`src/rtl/frequency_regulator.sv`:
```
// frequency_regulator: steers a ring-oscillator divisor until the divided period lies in [fmax, fmin] clk cycles.
// Latency: ring_clk edge -> co 4 clk, -> co_passed_flipflop 5 clk, -> increment/decrement/adjusteddiv 6 clk.
// Backpressure: none; measurement is free-running and every output is a registered pulse or level.
// Option: FREQ_REG_LOCK_EN freezes the divisor after the first in-band measurement until init returns to 0.
module frequency_regulator (
  input  logic       clk_frequency,
  input  logic       rst_frequency,
  input  logic [7:0] fmax,
  input  logic [7:0] fmin,
  input  logic [7:0] setperiod,
  input  logic       ring_clk,
  input  logic       init,
  output logic       co,
  output logic       co_passed_flipflop,
  output logic       increment,
  output logic       decrement,
  output logic [7:0] final_sett,
  output logic [7:0] adjusteddiv
);

  logic       sync1;
  logic       sync2;
  logic       sync2_d;
  logic       ring_edge;
  logic       armed;
  logic       active;
  logic       first_done;
  logic [7:0] dcnt;
  logic [7:0] pcnt;
  logic [7:0] meas;
  logic [7:0] div_eff;
  logic       too_slow;
  logic       too_fast;
  logic       adjust_en;
  logic       hold;

  // The divider only runs once init has been seen low after reset, so a
  // zero divisor straight out of reset never clocks the loop.
  assign active    = init & armed;
  assign div_eff   = (adjusteddiv == 8'd0) ? 8'd1 : adjusteddiv;
  assign meas      = pcnt;
  assign too_slow  = (meas > fmin);
  assign too_fast  = (meas < fmax);
  assign adjust_en = active & co_passed_flipflop & first_done & ~hold;

`ifdef FREQ_REG_LOCK_EN
  logic locked;

  // Latch lock on the first in-band measurement; released only by idle.
  always_ff @(posedge clk_frequency or negedge rst_frequency) begin
    if (!rst_frequency) begin
      locked <= 1'b0;
    end else if (!init) begin
      locked <= 1'b0;
    end else if (adjust_en && !too_slow && !too_fast) begin
      locked <= 1'b1;
    end
  end

  assign hold = locked;
`else
  assign hold = 1'b0;
`endif

  // Two-flop synchroniser on the asynchronous oscillator, then a registered rising-edge detect.
  always_ff @(posedge clk_frequency or negedge rst_frequency) begin
    if (!rst_frequency) begin
      sync1     <= 1'b0;
      sync2     <= 1'b0;
      sync2_d   <= 1'b0;
      ring_edge <= 1'b0;
    end else begin
      sync1     <= ring_clk;
      sync2     <= sync1;
      sync2_d   <= sync2;
      ring_edge <= sync2 & ~sync2_d;
    end
  end

  // Arm the divider once init has been low for a cycle after reset.
  always_ff @(posedge clk_frequency or negedge rst_frequency) begin
    if (!rst_frequency) begin
      armed <= 1'b0;
    end else if (!init) begin
      armed <= 1'b1;
    end
  end

  // Divider: wraps on the divisor's terminal count. The >= guards against a
  // divisor that shrank below the running count.
  always_ff @(posedge clk_frequency or negedge rst_frequency) begin
    if (!rst_frequency) begin
      dcnt <= 8'd0;
      co   <= 1'b0;
    end else if (!active) begin
      dcnt <= 8'd0;
      co   <= 1'b0;
    end else if (ring_edge) begin
      if (dcnt >= div_eff - 8'd1) begin
        dcnt <= 8'd0;
        co   <= 1'b1;
      end else begin
        dcnt <= dcnt + 8'd1;
        co   <= 1'b0;
      end
    end else begin
      co <= 1'b0;
    end
  end

  // Measurement strobe is simply co one cycle later.
  always_ff @(posedge clk_frequency or negedge rst_frequency) begin
    if (!rst_frequency) begin
      co_passed_flipflop <= 1'b0;
    end else begin
      co_passed_flipflop <= co;
    end
  end

  // Period counter: saturating, restarted at 1 on each strobe so the next
  // strobe sees exactly the number of clk cycles between strobes.
  always_ff @(posedge clk_frequency or negedge rst_frequency) begin
    if (!rst_frequency) begin
      pcnt <= 8'd0;
    end else if (!active) begin
      pcnt <= 8'd0;
    end else if (co_passed_flipflop) begin
      pcnt <= 8'd1;
    end else if (pcnt != 8'hFF) begin
      pcnt <= pcnt + 8'd1;
    end
  end

  // The first strobe after enabling has no preceding reference, so it only sets this flag.
  always_ff @(posedge clk_frequency or negedge rst_frequency) begin
    if (!rst_frequency) begin
      first_done <= 1'b0;
    end else if (!active) begin
      first_done <= 1'b0;
    end else if (co_passed_flipflop) begin
      first_done <= 1'b1;
    end
  end

  // Adjust rule: step the divisor toward the band, record it once in band.
  always_ff @(posedge clk_frequency or negedge rst_frequency) begin
    if (!rst_frequency) begin
      adjusteddiv <= 8'd0;
      final_sett  <= 8'd0;
      increment   <= 1'b0;
      decrement   <= 1'b0;
    end else begin
      increment <= 1'b0;
      decrement <= 1'b0;
      if (!init) begin
        adjusteddiv <= (setperiod == 8'd0) ? 8'd1 : setperiod;
      end else if (adjust_en) begin
        if (too_slow) begin
          decrement <= 1'b1;
          if (adjusteddiv > 8'd1) begin
            adjusteddiv <= adjusteddiv - 8'd1;
          end
        end else if (too_fast) begin
          increment <= 1'b1;
          if (adjusteddiv != 8'hFF) begin
            adjusteddiv <= adjusteddiv + 8'd1;
          end
        end else begin
          final_sett <= adjusteddiv;
        end
      end
    end
  end

endmodule

```
`config.mk`:
```
export PLATFORM = asap7
export DESIGN_NAME = frequency_regulator
export DESIGN_NICKNAME = d
export VERILOG_FILES = /design/src/rtl/frequency_regulator.sv
export SDC_FILE = /design/constraint.sdc
export NUM_CORES = 1
export LEC_CHECK = 0
export ABC_CLOCK_PERIOD_IN_PS = 590
export BUFFER_PORTS_ARGS = -buffer_cell BUFx2_ASAP7_75t_R
export CAP_MARGIN = 5
export CORE_ASPECT_RATIO = 2
export CORE_UTILIZATION = 40
export CORNER = WC
export DETAILED_ROUTE_END_ITERATION = 6
export SLEW_MARGIN = 20
export SYNTH_ARGS = -nofsm -noshare
export SYNTH_HDL_FRONTEND = slang
export SYNTH_SLANG_ARGS = --single-unit
export TNS_END_PERCENT = 5
```
`constraint.sdc`:
```
# times in ps, capacitances in fF
create_clock -name clk_frequency -period 590 [get_ports clk_frequency]
set_input_delay 118 -clock clk_frequency [delete_from_list [all_inputs] [get_ports clk_frequency]]
set_output_delay 118 -clock clk_frequency [all_outputs]
set_load 3 [all_outputs]
```
==> results.md, run 1 <==
- Status: finished clean
- Grt total ovfl: 0
- Top cells by area, synth: DFFASRHQNx1 (33%), OR3x1 (5.3%), NAND2x1 (4.8%)
- Clock Skews: 7.90 ps
- Port bufs: 47
- Detail Route Antenna Nets: 0
- Most frequent cells in the layout: BUFx2 (70), INVx1 (44), DFFASRHQNx1 (42), TIEHIx1 (42), OR3x1 (29)
- Slew Limit Fails: 0
- R2R depth: 7
- Total Wirelength: 1.07 mm
- Row count: 56
- Most common cell after layout, fill and taps aside: BUFx2
- Fin Setup TNS: 0 ps
- Register Area: 15.9 µm²
- Kind of cell adding the most delay to the critical path: compound AO/OA/AOI/OAI gates
- Area leader, netlist: DFFASRHQNx1
- Post-synthesis sequential area ratio: 33.4%
- Synth warnings: 1
- CP arrival: 597 ps
- First-pass DRT Iterations: 3
- # Post-CTS Setup Buffers: 0
- Post-Syn Instances: 351
- Unique masters post-synth: 44
- Normalized max-slew margin: 35.7%
- Slowest stage delay, CP: 128 ps
- Core footprint: 116 µm²
- Die Area: 170 µm²
- # Max-Cap Violations: 0
- Worst Hold Class: input port to register
- Peak Freq: 1830 MHz
- Yosys reg bits: 42
- Period utilization: 92.7%
- Overall power: 0.132 mW
- Worst-margin pin slew: 206 ps
- Vias: 3641
- Setup violations, final: 0
- GPL Wtd Cong: 0.548
- Effective utilization at floorplan: 41.1%
- CTS tree: done
- Final-layout fill cell count: 646
- Worst path slowest cell: DFFASRHQNx1
- M2 wire length: 330 µm
- PwrDens: 2360 nW/µm²
- M3 WL: 636 µm
- Vias per cell: 6.51
- Syn_area_per_cell: 0.136 µm²
- Worst path cell trace: AND4x1 > OR5x1 > OA21x2 > OR3x1 > AO32x1 > AO21x1 > OAI22x1
- H-tree Lvls: 2
- Num ports: 48
- Post-synth top area share: 33.4%
- CTS clk-pin slew, worst paths: 41 ps
- Largest net degree at the start of global routing: 30
- Resized cells post-CTS: 0
- Crit path capture type: register
- CP Depth: 7
- Skew-Pair Late Insertion Delay: 85 ps
- Cell area after synthesis: 47.7 µm²
- Area Overhead vs Synth: 17.5%
- Detail Placement HPWL: 863 µm
- Worst hold path depth: 1
- Clock root buffer: BUFx4
- Worst vdd ir: 0.000963 V
- N_diodes: 0
- Mean routed wirelength per cell: 1.91 µm
- Req. time, crit path: 640 ps
- Global-route wire length before repair: 1.66 mm
- Hold violation count in the final report: 0
- Total track usage: 7.63%
- Number of global-route vias before repair: 3384
- Max Fanout on Critical Path: 8
- P_leak: 555 nW
- WS Path Type: register to register
- M4 wire length: 65 µm
- RSZ-0062 raised after global routing: no
- Share of layout cells above drive strength 1: 34.5%
- DRT iter0 DRCs: 44
- Die X: 9.72 µm
- Area of the multi-input gates: 27.0 µm²
- Bufs and invs on worst path: 0
- Worst Setup Start Kind: register
- Nets@finish: 474
- Clk buf depth: 2
- CTS hold repair buffers: 0
- Die Height: 17.4 µm
- Hold Slack: 31.8 ps
- Num CTS Buffers: 5
- Total clock sinks: 42
- DRC: 0
- Tmin final: 547 ps
- Core Util, Final: 48.3%
[per-layer routing]
metal  vias up  share of wire [%]  global-route usage [%]
M7           -                  0                       0
M6           0                  0                       0
M5           0                3.1                    2.41
M4          30                6.1                    1.65
M3         165                 60                    19.1
M2        2054                 31                    13.3
M1        1392                  -                       -
[cell families after synthesis]
group / count (synthesis) / synth area share, %
AOI/OAI and AO/OA: 101 / 27.2
and+or+nand+nor: 121 / 23.7
other: 1 / 0.0917
xor gates and xnor gates: 16 / 5.47
DFF: 42 / 33.4
buffers and inverters: 69 / 9.93
adders and majority gates: 1 / 0.275
[path summary, 6_finish.rpt]
kind,slack [ps],from,to
worst max-delay path,43,adjusteddiv[5]$_DFFE_PN0P_,dcnt[2]$_DFFE_PN0P_
worst min-delay path,32,ring_clk,sync1$_DFF_PN0_
worst max register to register,43,adjusteddiv[5]$_DFFE_PN0P_,dcnt[2]$_DFFE_PN0P_
worst min register to register,69,sync1$_DFF_PN0_,sync2$_DFF_PN0_
max in group asynchronous,399,rst_frequency,final_sett[5]$_DFFE_PN0P_
min in group asynchronous,58,rst_frequency,adjusteddiv[0]$_DFFE_PN0P_
[area by class of cell]
cell class              count  share of cell area [%]
repair buffers             72                    9.55
clock inverters             2                   0.286
clock buffers               6                    1.04
multi-input cells         239                    48.2
well taps                 112                    5.83
flip-flops and latches     42                    28.4
tie cells                  42                    3.28
inverters                  44                    3.43
[flip-flops by register name (all words and copies together), names as in the netlist]
signal / cells
sync2: 1
meas: 8
sync1: 1
co_passed_flipflop: 1
first_done: 1
co: 1
adjusteddiv: 8
armed: 1
increment: 1
ring_edge: 1
sync2_d: 1
dcnt: 8
final_sett: 8
decrement: 1
[power by group]
group          switching [mW]  leakage [nW]  total [mW]  internal, mW
clock network          0.0237          11.7      0.0382        0.0146
registers             0.00355          88.1      0.0502        0.0466
logic                  0.0241           455      0.0436        0.0191
total                  0.0513           555       0.132        0.0803
[per-stage QoR]
step                setup WS, ps  instance area (µm²)  std cells
global route                29.4                 56.0        559
global placement            34.7                 55.3        551
finish                      43.0                 56.0        559
floorplan                   53.7                 49.5        392
detailed placement          27.2                 55.3        551
CTS                         44.3                 56.0        559
[Yosys cell counts (all sizes together)]
| master | instances |
|---|---|
| XNOR2 | 9 |
| AO31 | 2 |
| AO211 | 1 |
| OA21 | 13 |
| OR5 | 5 |
| AOI22 | 1 |
| AOI221 | 2 |
| AO221 | 6 |
| OA211 | 11 |
| OA31 | 2 |
| AOI21 | 11 |
| OA22 | 10 |
| NAND2 | 26 |
| XOR2 | 7 |
| AND3 | 12 |
| OR2 | 7 |
| AO22 | 7 |
| AO21 | 10 |
| TIEHI | 1 |
| NOR3 | 1 |
| NAND3 | 1 |
| OR4 | 9 |
| AOI211 | 4 |
| AND5 | 2 |
| MAJ | 1 |
| NOR2 | 8 |
| AND2 | 11 |
| OAI22 | 3 |
| INV | 44 |
| AND4 | 10 |
| OR3 | 29 |
| AO32 | 3 |
| BUF | 25 |
| DFFASRHQN | 42 |
| OAI21 | 15 |
(Power assumes the default switching activity.)
==> run 2, diff against run 1 <==
Settings changed: ABC_AREA from default to 1, GPL_TIMING_DRIVEN from default to 0, RECOVER_POWER from default to 100.
==> results.md, run 2 <==
- Reg power frac: 35.1% (-2.9 points)
- H-tree Lvls: 2 (unchanged)
- NetSw: 0.0673 mW (+31%)
- FFs w/ async S/R, synth: 100% (unchanged)
- Yosys reg bits: 42 (unchanged)
- DRT iter0 DRCs: 43 (-2.3%)
- Total Wirelength: 1.10 mm (+2.9%)
- Final non-filler cell area: 64.3 µm² (+15%)
- WS Path Type: register to register
- Clock Skews: 6.07 ps (-1.83 ps)
- DRC: 0 (unchanged)
- Worst-margin pin slew: 295 ps (+89.3 ps)
- Detail Placement HPWL: 948 µm (+9.8%)
- Clock root buffer: BUFx4
- Port bufs: 46 (-2.1%)
- Area leader, netlist: DFFASRHQNx1
- Num CTS Buffers: 5 (unchanged)
- PwrDens: 2440 nW/µm² (+3.5%)
- Max Fanout on Critical Path: 10 (+2)
- Total clock sinks: 42 (unchanged)
- Hold violation count in the final report: 0 (unchanged)
- Worst vdd ir: 0.00103 V (+7.3%)
- Synth warnings: 1 (unchanged)
- First-pass DRT Iterations: 2 (-1)
- RSZ-0062 raised after global routing: no
- Syn_area_per_cell: 0.127 µm² (-6.4%)
- Status: finished clean
- Gate power share: 40.8% (+7.8 points)
- Detail Route Antenna Nets: 0 (unchanged)
- Unique masters post-synth: 33 (-25%)
- Net Sw Frac: 42.9% (+4.1 points)
- Setup violations, final: 0 (unchanged)
- Area Overhead vs Synth: 16.7%
- Post-Syn Instances: 433 (+23%)
- Grt total ovfl: 0 (unchanged)
- Internal power: 0.0890 mW (+11%)
- Nets@finish: 555 (+17%)
- Row count: 61 (+8.9%)
- Die X: 10.3 µm (+5.9%)
- CTS hold repair buffers: 0 (unchanged)
- Slew Limit Fails: 0 (unchanged)
- N_diodes: 0 (unchanged)
- # Post-CTS Setup Buffers: 0 (unchanged)
- CTS clk-pin slew, worst paths: 41 ps (about the same)
- Resized cells post-CTS: 0 (unchanged)
- Fin Setup TNS: 0 ps (unchanged)
- Die Area: 191 µm² (+13%)
- Crit path capture type: register
- Share of layout cells above drive strength 1: 25.6% (-8.9 points)
- Peak Freq: 1770 MHz (-3.4%)
- Post-synth top area share: 28.9% (-4.5 points)
- Global-route wire length before repair: 1.79 mm (+7.9%)
- CP arrival: 618 ps (+22 ps)
- Core footprint: 136 µm² (+17%)
- Req. time, crit path: 642 ps (+3 ps)
- Effective utilization at floorplan: 40.5% (-0.67 points)
- Most numerous cell in the Yosys netlist: INVx1
- Top cells by area, synth: DFFASRHQNx1 (29%), OAI21x1 (9.3%), AOI21x1 (7.8%)
- GPL Wtd Cong: 0.581 (+6.0%)
- Placed cell area: 63.8 µm² (+15%)
- Top FF cell, synth: DFFASRHQNx1
- Commonest cells post-synth: INVx1 (65), NOR2x1 (47), NAND2x1 (45)
- Tmin final: 566 ps (+19.0 ps)
- Normalized max-slew margin: 7.76% (-28 points)
- Clk buf depth: 2 (unchanged)
- Mean routed wirelength per cell: 1.69 µm (-11%)
- Cell area after synthesis: 55.1 µm² (+15%)
- Vias per cell: 5.70 (-13%)
- CTS tree: done
- Worst path slowest cell: DFFASRHQNx1
- Most frequent cells in the layout: INVx1 (68), BUFx2 (53), NOR2x1 (48), NAND2x1 (45), OAI21x1 (44)
- Post-synthesis sequential area ratio: 28.9% (-4.5 points)
- Largest net degree at the start of global routing: 43 (+43%)
- Skew-Pair Late Insertion Delay: 84 ps (about the same)
- Period utilization: 95.9% (+3.2 points)
- Worst path cell trace: NAND2x1 > NOR2x2 > NAND2x2 > NAND2x2 > XOR2x1 > OAI21x1 > INVx1 > AOI21x1 > NAND3x2 > AOI21x1
- P_leak: 640 nW (+15%)
- Most common cell after layout, fill and taps aside: INVx1
- Vias: 3704 (+1.7%)
- Clock share of power: 24.0% (-5.0 points)
- Slowest stage delay, CP: 130 ps (+2 ps)
- Worst Setup Start Kind: register
- # Max-Cap Violations: 0 (unchanged)
- Die Height: 18.6 µm (+6.6%)
- Number of global-route vias before repair: 3788 (+12%)
- Total track usage: 7.36% (-0.27 points)
- Num ports: 48 (unchanged)
- Worst Hold Class: input port to register
[run 2: cell count changes after synthesis, sizes merged, moves of 9 or more]
cell	previous run	this run
NOR2	8	51
OAI21	15	44
INV	44	71
AOI21	11	37
NAND2	26	51
OR3	29	8
NAND3	1	17
NOR3	1	16
OA211	11	0
OA22	10	0
AND4	10	1
BUF	25	16
OR4	9	0
[run 2: final timing paths]
check	cells after the start	end	slack, ps	from
setup / recovery	10	dcnt[0]$_DFFE_PN0P_	24	adjusteddiv[2]$_DFFE_PN0P_
hold / removal	1	sync1$_DFF_PN0_	28	ring_clk
setup reg to reg	10	dcnt[0]$_DFFE_PN0P_	24	adjusteddiv[2]$_DFFE_PN0P_
hold reg to reg	1	sync2$_DFF_PN0_	68	sync1$_DFF_PN0_
max in group asynchronous	1	sync2$_DFF_PN0_	435	rst_frequency
min in group asynchronous	1	adjusteddiv[7]$_DFFE_PN0P_	88	rst_frequency
[run 2: cell type report]
class	count	area (µm²)
Buffer	16	1.47
Clock buffer	5	0.510
Clock inverter	3	0.248
Fill cell	777	71.8
Inverter	71	3.16
Multi-Input combinational cell	303	34.2
Sequential cell	42	15.9
Tap cell	122	3.56
Tie cell	42	1.84
Timing Repair Buffer	46	3.35
[run 2: worst max-delay path, delay by kind of cell, from the launching register on]
family	cells	cell delay, ps
and+or+nand+nor	5	246
DFF	1	130
AOI/OAI and AO/OA	3	86
xor gates and xnor gates	1	46
buffers and inverters	1	21
[run 2: through the flow]
stage               hold slack (ps)  setup WS (ps)  utilization [%]  std cells  power, mW
detailed placement             69.3           35.7             46.9        642      0.122
floorplan                      67.2           87.7                -        474      0.110
CTS                            25.6           29.1             47.4        650      0.160
global placement               68.5           36.9             46.9        642      0.121
finish                         28.3           24.0             47.3        650      0.157
global route                   20.7           8.16             47.3        650      0.164
[run 2: power by group through the flow]
stage | registers [mW] | logic (mW) | clock network, mW
2_1_floorplan | 0.0562 | 0.0534 | 0
3_3_place_gp | 0.0567 | 0.0646 | 0
3_5_place_dp | 0.0568 | 0.0652 | 0
4_1_cts | 0.0553 | 0.0654 | 0.0391
5_1_grt | 0.0555 | 0.0675 | 0.0410
6_report | 0.0551 | 0.0641 | 0.0377
[run 2: layer usage]
metal  share of wire, %  wire length [µm]  vias up  GRT usage [%]
M5                  4.6                50        0           2.72
M6                    0                 0        0              0
M2                   29               323     2032           11.4
M7                    0                 0        -              0
M1                    -                 -     1523              -
M4                  4.0                44       35           1.58
M3                   62               680      114           19.4
[run 2: kinds of logic (layout without fill, tap and decap cells)]
group           count (synthesis)  count (layout)  synth area share (%)
flops                          42              42                  28.9
xor+xnor                       18              18                  5.29
buf+inv                        87             141                  8.76
other cells                     1              42                0.0794
compound gates                109             109                  22.4
fa+ha+maj                       5               5                  1.19
simple gates                  171             171                  33.4
==> run 3, diff against run 2 <==
Settings changed: PLACE_DENSITY from default to 0.66.
==> results.md, run 3 (synthesized netlist as in run 2, its figures left out) <==
- Area of the multi-input gates: 34.2 µm² (unchanged)
- Effective utilization at floorplan: 40.5% (unchanged)
- Grt M3 use: 19.5% (+0.095 points)
- Total clock sinks: 42 (unchanged)
- Area Overhead vs Synth: 17.0%
- Clock share of power: 27.3% (+3.3 points)
- Die Area: 191 µm² (unchanged)
- Tmin final: 565 ps (-0.792 ps)
- Global-route wire length before repair: 1.83 mm (+2.3%)
- R2R depth: 9 (-1)
- WS Path Type: register to register
- Max Fanout on Critical Path: 9 (-1)
- Final-layout fill cell count: 790 (+1.7%)
- Worst-margin pin slew: 288 ps (-7.64 ps)
- Core footprint: 136 µm² (unchanged)
- Number of global-route vias before repair: 3957 (+4.5%)
- Post-Place Worst Slack: 38.1 ps (+2.45 ps)
- RSZ-0062 raised after global routing: no
- Gate power share: 39.0% (-1.8 points)
- DRT iter0 DRCs: 72 (+67%)
- Peak Freq: 1770 MHz (+0.14%)
- Worst Hold Class: input port to register
- Hold violation count in the final report: 0 (unchanged)
- P_leak: 643 nW (+0.48%)
- Period utilization: 95.8% (-0.13 points)
- Req. time, crit path: 642 ps (about the same)
- CTS clk-pin slew, worst paths: 38 ps (-3 ps)
- Most common cell after layout, fill and taps aside: INVx1
- Die X: 10.3 µm (unchanged)
- Largest net degree at the start of global routing: 43 (unchanged)
- Core Util, Final: 47.4% (+0.13 points)
- Reg-to-reg critical path startpoint: adjusteddiv[3]$_DFFE_PN0P_
- Nets@finish: 555 (unchanged)
- Vias: 3748 (+1.2%)
- Most frequent cells in the layout: INVx1 (68), BUFx2 (56), NOR2x1 (48), NAND2x1 (45), OAI21x1 (44)
- NetSw: 0.0652 mW (-3.1%)
- Detail Route Antenna Nets: 0 (unchanged)
- Clock root buffer: BUFx4
- Share of layout cells above drive strength 1: 25.6% (unchanged)
- Mean routed wirelength per cell: 1.67 µm (-1.0%)
- N_diodes: 0 (unchanged)
- First-pass DRT Iterations: 3 (+1)
- M2 Usage GRT: 11.8% (+0.49 points)
- Grt M4 use: 1.62% (+0.042 points)
- # Post-CTS Setup Buffers: 0 (unchanged)
- Register Area: 15.9 µm² (unchanged)
- Normalized max-slew margin: 10.2% (+2.4 points)
- Fin Setup TNS: 0 ps (unchanged)
- Port bufs: 46 (unchanged)
- Skew-Pair Late Insertion Delay: 83 ps (-2 ps)
- Num ports: 48 (unchanged)
- Resized cells post-CTS: 0 (unchanged)
- Most used routing layer: M3
- Row count: 61 (unchanged)
- Grt total ovfl: 0 (unchanged)
- Min-delay src: ring_clk
- Num CTS Buffers: 5 (unchanged)
- Detail Placement HPWL: 932 µm (-1.7%)
- Die Height: 18.6 µm (unchanged)
- Status: finished clean
- # Max-Cap Violations: 0 (unchanged)
- Net Sw Frac: 39.8% (-3.1 points)
- Worst vdd ir: 0.000930 V (-9.9%)
- Vias per cell: 5.77 (+1.2%)
- CTS hold repair buffers: 0 (unchanged)
- Overall power: 0.164 mW (+4.5%)
- Flop2flop setup slack: 25 ps (about the same)
- PwrDens: 2540 nW/µm² (+4.2%)
- Slew Limit Fails: 0 (unchanged)
- GPL Wtd Cong: 0.598 (+2.8%)
- Setup violations, final: 0 (unchanged)
- CP arrival: 618 ps (about the same)
- DRC: 0 (unchanged)
- Crit path capture type: register
- RR Endpoint: adjusteddiv[7]$_DFFE_PN0P_
- CTS tree: done
- Worst Setup Start Kind: register
- H-tree Lvls: 2 (unchanged)
- Clk buf depth: 2 (unchanged)
- Clock Skews: 5.50 ps (-0.565 ps)
- Internal power: 0.0982 mW (+10%)
- Setup ws final: 24.8 ps (+0.792 ps)
- Total Wirelength: 1.09 mm (-1.0%)
- Worst hold path depth: 1 (unchanged)
- Worst Hold End: sync1$_DFF_PN0_
- Reg power frac: 33.7% (-1.4 points)
- Total track usage: 7.39% (+0.036 points)
run 3: final cells by class:
type | instances | area share (%)
multi-input cells | 303 | 53.1
clock buffers | 8 | 1.49
repair buffers | 46 | 5.20
flip-flops and latches | 42 | 24.7
well taps | 122 | 5.52
tie cells | 42 | 2.85
inverters | 71 | 4.91
plain buffers | 16 | 2.24
run 3: routing by layer:
metal | share of wire (%) | wire length, µm
M2 | 30 | 321
M3 | 62 | 678
M4 | 4.4 | 48
M5 | 3.5 | 38
M6 | 0 | 0
M7 | 0 | 0
run 3: worst max-delay path, stage by stage, from the launching register on:
cell	delay (ps)
DFFASRHQNx1	115
INVx1	70
AND3x1	73
AND2x2	50
NAND2x1	24
NOR2x1	34
NAND2x1	37
NAND3x2	76
NAND3x1	31
OAI21x1	17
run 3: how the worst max path moves through the flow:
stage / startpoint / to / cells after the start
2_1_floorplan: adjusteddiv[2]$_DFFE_PN0P_ / dcnt[0]$_DFFE_PN0P_ / 10
3_3_place_gp: fmin[7] / final_sett[5]$_DFFE_PN0P_ / 11
3_5_place_dp: fmin[7] / final_sett[6]$_DFFE_PN0P_ / 11
4_1_cts: adjusteddiv[2]$_DFFE_PN0P_ / dcnt[0]$_DFFE_PN0P_ / 10
5_1_grt: adjusteddiv[3]$_DFFE_PN0P_ / adjusteddiv[6]$_DFFE_PN0P_ / 9
6_report: adjusteddiv[3]$_DFFE_PN0P_ / adjusteddiv[7]$_DFFE_PN0P_ / 9
run 3: through the flow:
stage	std cells	hold slack [ps]	area (µm²)
global placement	642	68.8	63.8
CTS	650	29.2	64.8
detailed placement	642	69.3	63.8
finish	650	31.2	64.5
floorplan	474	67.2	56.9
global route	650	25.9	64.5
run 3: power groups by stage:
stage	clock [mW]	sequential (mW)	combinational (mW)
after floorplan	0	0.0562	0.0534
after global placement	0	0.0567	0.0642
after detailed placement	0	0.0568	0.0652
after CTS	0.0454	0.0554	0.0654
after global routing	0.0472	0.0555	0.0676
final	0.0448	0.0553	0.0640
